==> src/rtl/register_file_pkg.sv <==
// Shared sizes and types for the WISC register file.
// Holds the data/index widths and the entry count derived from them.
package register_file_pkg;

    localparam int DATA_W   = 16;
    localparam int ADDR_W   = 4;
    localparam int NUM_REGS = 2 ** ADDR_W;

    typedef logic [DATA_W-1:0] reg_data_t;
    typedef logic [ADDR_W-1:0] reg_idx_t;

endpackage

==> src/rtl/register_file_reg.sv <==
// One register-file entry: DATA_W flop, async active-low clear, write enable.
// Ports: i_clk, i_rst_n, i_we, i_d -> o_q (stored value).
import register_file_pkg::*;

module register_file_reg (
    input  logic      i_clk,
    input  logic      i_rst_n,
    input  logic      i_we,
    input  reg_data_t i_d,
    output reg_data_t o_q
);

    reg_data_t r_q;

    always_ff @(posedge i_clk or negedge i_rst_n) begin
        if (!i_rst_n) begin
            r_q <= '0;
        end else if (i_we) begin
            r_q <= i_d;
        end
    end

    assign o_q = r_q;

endmodule

==> src/rtl/register_file.sv <==
// 16x16 register file: two combinational read ports, one clocked write port,
// R0 hard-wired to zero.
// Ports: clk, rst (async, active-low), SrcReg1/SrcReg2 -> SrcData1/SrcData2,
//        DstReg/DstData/WriteReg write port.
// Build option: define RF_BYPASS_EN to forward same-cycle write data to
// a read port addressing the register being written.
import register_file_pkg::*;

module register_file (
    input  logic      clk,
    input  logic      rst,
    input  reg_idx_t  SrcReg1,
    input  reg_idx_t  SrcReg2,
    input  reg_idx_t  DstReg,
    input  logic      WriteReg,
    input  reg_data_t DstData,
    output reg_data_t SrcData1,
    output reg_data_t SrcData2
);

    reg_data_t w_regs [NUM_REGS];
    reg_data_t w_rd1;
    reg_data_t w_rd2;

    // R0 is a constant, never stored.
    assign w_regs[0] = '0;

    genvar i;
    generate
        for (i = 1; i < NUM_REGS; i++) begin : g_reg
            logic w_we;

            // One-hot write select; index 0 never matches here.
            assign w_we = WriteReg && (DstReg == reg_idx_t'(i));

            register_file_reg u_reg (
                .i_clk   (clk),
                .i_rst_n (rst),
                .i_we    (w_we),
                .i_d     (DstData),
                .o_q     (w_regs[i])
            );
        end
    endgenerate

    assign w_rd1 = w_regs[SrcReg1];
    assign w_rd2 = w_regs[SrcReg2];

`ifdef RF_BYPASS_EN
    logic w_byp_en;

    // Forward only writes that will actually land.
    assign w_byp_en = WriteReg && rst && (DstReg != '0);

    assign SrcData1 = (w_byp_en && SrcReg1 == DstReg) ? DstData : w_rd1;
    assign SrcData2 = (w_byp_en && SrcReg2 == DstReg) ? DstData : w_rd2;
`else
    assign SrcData1 = w_rd1;
    assign SrcData2 = w_rd2;
`endif

endmodule

==> config.mk <==
export PLATFORM = asap7
export DESIGN_NAME = register_file
export DESIGN_NICKNAME = d
export VERILOG_FILES = /design/src/rtl/register_file_pkg.sv /design/src/rtl/register_file_reg.sv /design/src/rtl/register_file.sv
export SDC_FILE = /design/constraint.sdc
export NUM_CORES = 1
export LEC_CHECK = 0
export ABC_AREA = 1
export BUFFER_PORTS_ARGS = -buffer_cell BUFx3_ASAP7_75t_R
export CORE_ASPECT_RATIO = 1.25
export CORE_UTILIZATION = 50
export CORNER = BC
export DETAILED_ROUTE_END_ITERATION = 6
export HOLD_SLACK_MARGIN = 12.0
export PLACE_DENSITY = 0.79
export SLEW_MARGIN = 20
export SYNTH_ARGS = -nofsm -noshare
export SYNTH_HDL_FRONTEND = slang
export SYNTH_SLANG_ARGS = --single-unit
==> constraint.sdc <==
# times in ps, capacitances in fF
create_clock -name clk -period 345 [get_ports clk]
set_input_delay 17.25 -clock clk [delete_from_list [all_inputs] [get_ports clk]]
set_output_delay 17.25 -clock clk [all_outputs]
set_load 10 [all_outputs]
==> results by group, run 1 <==
Status
  – Status: complete, no violations

Route
  – Routed Antenna Nets: 0
  – Initial DRC count: 408
  – Drt drc: 0
  – Top Metal Used: M5
  – Drt pass-1 iters: 4
  – Post-detailed-route wirelength per cell: 2.78 um
  – Routed via count: 17900
  – M3 routed wirelength: 3.30 mm
  – Via-to-Cell Ratio: 8.04
  – Final WL: 6.20 mm
  – WL M2: 1.97 mm
  – M4 wire len: 817 um

Timing
  – Unrepaired setup endpoints after global routing: no
  – Final min period: 302 ps
  – Setup TNS: 0 ps
  – Hold Fails Final Rpt: 0
  – Slew HR: 5.99%
  – Final period util: 87.6%
  – Fin. max-slew vios: 0
  – Actual slew at the worst max-slew pin: 301 ps
  – WHS: 12.7 ps
  – Final Setup Violations: 0
  – Worst Skew: 0 ps
  – Fmax: 3310 MHz

Finish
  – Commonest non-fill, non-tap cells in the layout: NAND2x1 (276), DFFASRHQNx1 (240), TIEHIx1 (240), NOR2x1 (225)
  – Multi-input logic area: 132 sq um
  – Commonest non-fill, non-tap cell in the layout: NAND2x1
  – Share of cells above drive strength 1: 20.2%
  – Number of flip-flops in the largest register: 240
  – Layout fillers: 2375
  – Post-Layout Inst Area: 262 sq um
  – Inserted Diodes: 0
  – P&R area growth vs syn: 8.07%
  – Fin nets: 2076
  – Sequential cell area: 91.0 sq um

Die
  – Core area: 478 sq um
  – Die height: 26.6 um
  – Die X: 21.7 um
  – Die Footprint: 578 sq um
  – # IOs: 63
  – Initial cell density of the core: 50.8%
  – # rows: 90

Place
  – GP Congestion: 0.583
  – Port Buffers: 62
  – Hpwl dp: 3.70 mm
  – Placement Cell Area: 251 sq um

GRT
  – Number of global-route vias before repair: 15900
  – Largest net degree at the start of global routing: 127
  – Total gr overflow: 0
  – Global-route wire length before repair: 9.29 mm
  – Total GRT Usage: 12.8%

Yosys
  – Avg Inst Size Synth: 0.135 sq um
  – Synth warn: 1
  – Post-Syn Area: 243 sq um
  – Seq/Total Area, Yosys: 37.5%
  – Syn Inst Count: 1794
  – Distinct cells, synth: 23
  – Yosys reg bits: 240

Hold path
  – Hold Path Stages: 6
  – WHS Endpoint: g_reg[14].u_reg.o_q[7]
  – Hold_sp: DstData[7]
  – HP Class: primary input to flip-flop

Setup path
  – Slowest cell on crit path: AND2x2
  – Worst Setup Start Kind: primary input
  – Most used cell, CP: OAI21x1
  – Cell chain of the critical path: BUFx4 > BUFx6f > AND2x2 > AOI211x1 > OAI21x1 > OAI21x1 > BUFx3
  – Register-to-Register Path Depth: 3
  – WS Path Type: primary input to output pin
  – Critical Path AT: 285 ps
  – Reg2reg end: g_reg[5].u_reg.o_q[8]
  – Worst R2R Start: g_reg[5].u_reg.o_q[8]
  – Worst EP required: 328 ps
  – Crit-path max cell delay: 51 ps
  – R2r setup slk: 234 ps
  – Crit Path Max Fanout: 101
  – Crit. End Element: output pin

CTS
  – Sink Count: 240
  – CTS tree: built
  – Setup bufs post-CTS: 0
  – Clock tree buffer depth: 3
  – CTS clk-pin slew, worst paths: 14 ps
  – CTS H-tree depth: 1
  – CTS root buf: BUFx8
  – Hold_buf cts: 70
  – Worst skew pair latency: 64 ps
  – Post-cts resize count: 0
  – TritonCTS buffer count: 15

Flow run
  – Max cap viols: 0

Power
  – P per Cell Area: 13400 nW/um^2
  – Leakage power: 122 nW
  – Max rail drop VDD: 4610 uV
[cells in the mapped netlist]
library cell	instances	area, sq um
AND2x2	33	2.89
AND2x4	1	0.146
INVx1	80	3.50
TIEHIx1	1	0.0437
OA21x2	176	18.0
BUFx3	49	4.29
NOR2x2	3	0.437
NOR2x1	225	19.7
NAND2x2	11	1.60
INVx4	1	0.0875
BUFx12f	10	2.62
INVx2	7	0.408
DFFASRHQNx1	240	91.0
AOI21x1	192	22.4
BUFx4f	5	0.583
INVx5	1	0.102
BUFx6f	14	2.04
AOI211x1	32	5.60
AO21x1	160	14.0
AND3x4	4	0.816
BUFx2	81	5.90
OAI21x1	192	22.4
NAND2x1	276	24.1
[layer usage]
| layer | GRT usage, % | up-vias |
|---|---|---|
| M1 | - | 6188 |
| M2 | 29.4 | 10100 |
| M3 | 28.6 | 1527 |
| M4 | 1.94 | 109 |
| M5 | 1.80 | 0 |
| M6 | 0 | 0 |
| M7 | 0 | - |
[where the power goes]
part	internal (mW)	switching, mW
clock network	0.457	0.391
registers	1.24	0.224
logic	0.538	0.668
[layout make-up]
type	count	area share [%]
inverters	89	1.56
multi-input cells	1305	50.4
flip-flops and latches	240	34.7
clock inverters	3	0.217
well taps	180	2.00
tie cells	240	4.00
clock buffers	21	2.11
repair buffers	154	5.04
[metrics by stage]
| step | std cells | setup slack [ps] | utilization (%) | power, mW |
|---|---|---|---|---|
| floorplan | 2033 | 190 | - | 2.48 |
| global placement | 2138 | 94.1 | 52.5 | 2.62 |
| detailed placement | 2138 | 92.6 | 52.5 | 2.64 |
| CTS | 2232 | 92.8 | 54.9 | 3.51 |
| global route | 2232 | 68.2 | 54.9 | 3.61 |
| finish | 2232 | 42.7 | 54.9 | 3.52 |
[worst max-delay path by stage]
| stage | end | from | cells past startpoint |
|---|---|---|---|
| 6_report | SrcData1[7] | SrcReg1[0] | 7 |
| 5_1_grt | SrcData2[15] | SrcReg2[0] | 8 |
| 4_1_cts | SrcData1[7] | SrcReg1[0] | 8 |
| 3_5_place_dp | SrcData1[7] | SrcReg1[0] | 8 |
| 3_3_place_gp | SrcData1[7] | SrcReg1[0] | 8 |
| 2_1_floorplan | SrcData2[0] | SrcReg2[0] | 8 |
[critical path, delay by kind of cell]
kind	cells	cell delay [ps]
compound gates	3	45
buf+inv	3	77
simple gates	1	51
[cell families (layout without fill, tap and decap cells)]
logic type / count (synthesis) / count (layout) / synth area share, %
buffers and inverters: 248 / 267 / 8.05
flip-flops: 240 / 240 / 37.5
AO/OA/AOI/OAI: 752 / 752 / 33.9
other: 1 / 240 / 0.0180
AND/OR/NAND/NOR: 553 / 553 / 20.5
No activity file was read; power rests on OpenSTA's default activity.
==> inputs of run 2 (changes only) <==
GPL_ROUTABILITY_DRIVEN = 0   (was not set)
HOLD_SLACK_MARGIN = 15.0   (was 12.0)
RECOVER_POWER = 50   (was not set)
==> run 2 against run 1 <==
Compared with the run above:
- die area is the same
- first-iteration DRC count up 1.7%
- clock skew stayed put
- highest routed layer unchanged
- fmax grew 0.57%
- cell count rose by 0.18%
- clock power about the same
- power is essentially flat
- design area shrank 0.11%
- via count about the same
- critical path type unchanged
- combinational power is essentially flat
- register-to-register slack about the same
- hold slack better by 4.6 ps
==> results by group, run 2 (same netlist as run 1, synthesis figures left out) <==
Status
  – Status: complete, no violations

Flow run
  – Max cap viols: 0

Die
  – # IOs: 63
  – # rows: 90
  – Die height: 26.6 um
  – Core area: 478 sq um
  – Die Footprint: 578 sq um
  – Initial cell density of the core: 50.8%
  – Die X: 21.7 um

Power
  – Leakage power: 122 nW
  – Max rail drop VDD: 4580 uV
  – Power Total: 3.52 mW
  – P per Cell Area: 13400 nW/um^2

Route
  – M3 routed wirelength: 3.28 mm
  – M4 wire len: 803 um
  – Final WL: 6.17 mm
  – WL M2: 1.98 mm
  – Routed via count: 17900
  – Post-detailed-route wirelength per cell: 2.76 um
  – Drt pass-1 iters: 4
  – Drt drc: 0
  – Routed Antenna Nets: 0
  – Initial DRC count: 415
  – Via-to-Cell Ratio: 8.02

Place
  – Placement Cell Area: 251 sq um
  – Port Buffers: 62
  – # placed instances: 2138
  – Pre-CTS WS: 92.6 ps
  – Hpwl dp: 3.70 mm

CTS
  – TritonCTS buffer count: 15
  – CTS clk-pin slew, worst paths: 14 ps
  – Setup bufs post-CTS: 0
  – Sink Count: 240
  – CTS tree: built
  – Clock tree buffer depth: 3
  – CTS H-tree depth: 1
  – Worst skew pair latency: 64 ps
  – CTS root buf: BUFx8
  – Post-cts resize count: 0

Timing
  – Final Setup Violations: 0
  – Final worst slack: 44.4 ps
  – Hold Fails Final Rpt: 0
  – Slew HR: 6.34%
  – Unrepaired setup endpoints after global routing: no
  – Final period util: 87.1%
  – Worst Skew: 0 ps
  – Actual slew at the worst max-slew pin: 300 ps
  – WHS: 17.2 ps
  – Setup TNS: 0 ps
  – Fin. max-slew vios: 0
  – Fmax: 3330 MHz
  – Final min period: 301 ps

Finish
  – P&R area growth vs syn: 7.96%
  – Layout fillers: 2376
  – Non-Filler Instances: 2236
  – Inserted Diodes: 0
  – Commonest non-fill, non-tap cell in the layout: NAND2x1
  – Commonest non-fill, non-tap cells in the layout: NAND2x1 (281), DFFASRHQNx1 (240), TIEHIx1 (240), NOR2x1 (225)
  – Post-Layout Inst Area: 262 sq um
  – Number of flip-flops in the largest register: 240
  – Share of cells above drive strength 1: 20.1%
  – Fin nets: 2080
  – Final Util: 54.8%

Setup path
  – Worst Setup Start Kind: primary input
  – Critical Path AT: 283 ps
  – Worst EP required: 328 ps
  – Crit-path max cell delay: 51 ps
  – Crit Path Max Fanout: 101
  – Crit. End Element: output pin
  – Slowest cell on crit path: AND2x2
  – Most used cell, CP: OAI21x1
  – Cell chain of the critical path: BUFx4 > BUFx6f > AND2x2 > AOI211x1 > OAI21x1 > OAI21x1 > BUFx3
  – WS Path Type: primary input to output pin

GRT
  – Largest net degree at the start of global routing: 127
  – Total GRT Usage: 12.7%
  – Number of global-route vias before repair: 16000
  – Total gr overflow: 0
  – Global-route wire length before repair: 9.26 mm

Hold path
  – HP Class: primary input to flip-flop
run 2: changes by cell type in the layout (fill, tap and decap cells not counted), moves of 2 or more:
cell     change
NAND2x1      +5
BUFx6f       -2
BUFx2        +9
NAND2x2      -5
BUFx3        -3
run 2: area by class of cell:
type	instances	area, sq um	area share (%)
Inverter	89	4.08	1.56
Clock inverter	3	0.569	0.217
Timing Repair Buffer	158	13.3	5.08
Multi-Input combinational cell	1305	132	50.3
Clock buffer	21	5.54	2.12
Tie cell	240	10.5	4.01
Sequential cell	240	91.0	34.7
Tap cell	180	5.25	2.00
run 2: metal layers:
layer	track usage (%)	share of wire, %
M2	29.4	32
M3	28.4	53
M4	1.94	13
M5	1.73	1.7
M6	0	0
M7	0	0
run 2: report_power, final:
| group | switching [mW] | internal [mW] |
|---|---|---|
| Sequential | 0.224 | 1.25 |
| Clock | 0.391 | 0.456 |
| Combinational | 0.667 | 0.539 |
| Total | 1.28 | 2.24 |
run 2: timing repair:
item	in CTS	in global routing
hold buffers	74	0
endpoints found under the hold margin	294	0
setup endpoints to repair	0	0
run 2: path summary, 6_finish.rpt:
check	from	end	slack, ps	cells past startpoint
setup / recovery	SrcReg1[0]	SrcData1[9]	44	7
hold / removal	DstData[9]	g_reg[5].u_reg.o_q[9]	17	5
setup reg to reg	g_reg[6].u_reg.o_q[12]	g_reg[6].u_reg.o_q[12]	232	3
hold reg to reg	g_reg[12].u_reg.o_q[4]	g_reg[12].u_reg.o_q[4]	50	2
max in group asynchronous	rst	g_reg[8].u_reg.o_q[12]	213	6
min in group asynchronous	rst	g_reg[4].u_reg.o_q[1]	26	5
run 2: worst max-delay path: cells and delay by family:
| kind | cells | cell delay, ps |
|---|---|---|
| buffers and inverters | 3 | 76 |
| AOI/OAI and AO/OA | 3 | 44 |
| and+or+nand+nor | 1 | 51 |
==> inputs of run 3 (changes only) <==
ABC_AREA = not set   (was 1)
==> run 3 against run 2 <==
Compared with the run above:
- synthesized cell count shrank 9.5%
- via count shrank 4.7%
- clock power shrank 0.6%
- wire length shrank 4.6%
- register-to-register slack lost 2 ps
- clock skew is the same
- die area shrank 6.3%
- non-clock buffer count grew 7
- highest routed layer is now M6
==> results by group, run 3 <==
Setup path
  – Crit-path max cell delay: 62 ps
  – R2r setup slk: 231 ps
  – Crit Path Max Fanout: 79
  – Cell chain of the critical path: BUFx3 > INVx4 > OA211x2 > OR3x1 > AO32x1 > BUFx3
  – Worst EP required: 328 ps
  – Crit. End Element: output pin
  – WS Path Type: primary input to output pin
  – Slowest cell on crit path: OA211x2
  – Worst Setup Start Kind: primary input
  – Most used cell, CP: BUFx3
  – Critical Path AT: 263 ps

Yosys
  – Yosys top cell area share: 40.3%
  – Ys flop type: DFFASRHQNx1
  – Area contributors post-synth: DFFASRHQNx1 (40%), NAND2x1 (10%), AO21x1 (7.6%)
  – Post-Syn Area: 226 sq um
  – Syn Inst Count: 1623
  – Ys async rst share: 100%
  – Synth top cells by count: NAND2x1 (270), DFFASRHQNx1 (240), AO21x1 (196)
  – Most frequent cell after synthesis: NAND2x1
  – Yosys top cell by area: DFFASRHQNx1
  – Synth warn: 1
  – Distinct cells, synth: 32
  – Seq/Total Area, Yosys: 40.3%
  – Avg Inst Size Synth: 0.139 sq um
  – Yosys reg bits: 240

Power
  – Max rail drop VDD: 5070 uV
  – Leakage power: 128 nW
  – P per Cell Area: 14900 nW/um^2

GRT
  – Total gr overflow: 0
  – Global-route wire length before repair: 8.72 mm
  – Number of global-route vias before repair: 15000
  – Total GRT Usage: 12.9%
  – Largest net degree at the start of global routing: 97

CTS
  – CTS clk-pin slew, worst paths: 16 ps
  – CTS tree: built
  – Clock tree buffer depth: 3
  – Sink Count: 240
  – CTS H-tree depth: 1
  – CTS root buf: BUFx8
  – TritonCTS buffer count: 15
  – Post-cts resize count: 0
  – Worst skew pair latency: 64 ps

Die
  – # IOs: 63
  – Die height: 25.8 um
  – # rows: 87
  – Initial cell density of the core: 50.7%
  – Die X: 21.0 um
  – Core area: 445 sq um
  – Die Footprint: 541 sq um

Finish
  – Commonest non-fill, non-tap cell in the layout: NAND2x1
  – Commonest non-fill, non-tap cells in the layout: NAND2x1 (270), DFFASRHQNx1 (240), TIEHIx1 (240), AO21x1 (196), OA21x2 (166)
  – Number of flip-flops in the largest register: 240
  – Inserted Diodes: 0
  – Share of cells above drive strength 1: 32.7%
  – Layout fillers: 2198
  – Sequential cell area: 91.0 sq um
  – Final Util: 55.0%
  – Multi-input logic area: 115 sq um
  – P&R area growth vs syn: 8.35%
  – Fin nets: 1921

Flow run
  – Max cap viols: 0

Place
  – Port Buffers: 62
  – Hpwl dp: 3.75 mm

Timing
  – Final Setup Violations: 0
  – Final period util: 81.3%
  – Actual slew at the worst max-slew pin: 259 ps
  – Setup TNS: 0 ps
  – WHS: 17.5 ps
  – Slew HR: 19.1%
  – Unrepaired setup endpoints after global routing: no
  – Final min period: 280 ps
  – Fin. max-slew vios: 0
  – Hold Fails Final Rpt: 0
  – Worst Skew: 0 ps
  – Fmax: 3570 MHz

Route
  – WL M2: 1.75 mm
  – Via-to-Cell Ratio: 8.25
  – M4 wire len: 861 um
  – Top Metal Used: M6
  – Initial DRC count: 494
  – Routed via count: 17100
  – Drt drc: 0
  – Routed Antenna Nets: 0
  – M3 routed wirelength: 3.06 mm
  – Post-detailed-route wirelength per cell: 2.84 um
  – Final WL: 5.88 mm
  – Drt pass-1 iters: 4

Hold path
  – HP Class: primary input to flip-flop

Status
  – Status: complete, no violations
[run 3: changes by cell type in the layout (fill, tap and decap cells not counted), sizes merged, moves of 32 or more]
cell    before  now
AOI22        0   52
NOR2       228   84
AOI211      32    0
OAI21      192    0
AO21       160  196
AOI21      192    0
AND2        34  121
AO32         0   32
OA211        0  102
OR3          0   39
[run 3: worst paths after layout]
| kind | start | end | cells after the start |
|---|---|---|---|
| max reg2reg | g_reg[6].u_reg.o_q[11] | g_reg[6].u_reg.o_q[11] | 3 |
| max in group asynchronous | rst | g_reg[2].u_reg.o_q[13] | 5 |
| max | SrcReg1[0] | SrcData1[11] | 6 |
| min reg2reg | g_reg[1].u_reg.o_q[14] | g_reg[1].u_reg.o_q[14] | 2 |
| min | DstData[10] | g_reg[9].u_reg.o_q[10] | 5 |
| min in group asynchronous | rst | g_reg[6].u_reg.o_q[6] | 5 |
[run 3: power breakdown]
part / leakage [nW] / internal, mW / switching (mW) / total [mW]
combinational: 92.6 / 0.682 / 0.592 / 1.27
sequential: 29.4 / 1.28 / 0.246 / 1.53
clock: 5.69 / 0.446 / 0.396 / 0.842
total: 128 / 2.41 / 1.23 / 3.64
[run 3: layout make-up]
cell class                 count  share of cell area (%)
clock buffer                  22                    2.23
clock inverter                 3                   0.250
inverter                      87                    1.61
multi-input combinational   1141                    46.8
sequential                   240                    37.2
tap                          174                    2.07
tie                          240                    4.29
timing repair buffer         165                    5.57
[run 3: timing repair]
item	CTS	global route
hold endpoints to repair	291	0
hold buffers	73	0
setup buffers	0	0
setup endpoints to repair	0	0
[run 3: layer usage]
metal  vias to the layer above  GRT usage [%]
M7                           -              0
M6                           0              0
M5                           6           3.17
M4                         171           2.81
M3                        1534           27.9
M2                        9497           28.6
M1                        5877              -
[run 3: critical path, delay by kind of cell]
| family | cells | cell delay, ps |
|---|---|---|
| compound gates | 2 | 88 |
| buf+inv | 3 | 103 |
| simple gates | 1 | 21 |
[run 3: kinds of logic after synthesis]
family | count (synthesis) | share of synthesized area, %
buffers and inverters | 241 | 8.78
AO/OA/AOI/OAI | 586 | 28.8
AND/OR/NAND/NOR | 555 | 22.1
other | 1 | 0.0194
flip-flops | 240 | 40.3
[run 3: stage by stage]
step / setup WS (ps) / cell area (sq um) / total power, mW / instances
6_report: 64.7 / 245 / 3.64 / 2072
5_1_grt: 65.9 / 245 / 3.72 / 2072
4_1_cts: 77.6 / 245 / 3.62 / 2072
3_5_place_dp: 78.4 / 234 / 2.76 / 1974
3_3_place_gp: 81.0 / 234 / 2.75 / 1974
2_1_floorplan: 179 / 236 / 2.60 / 1862
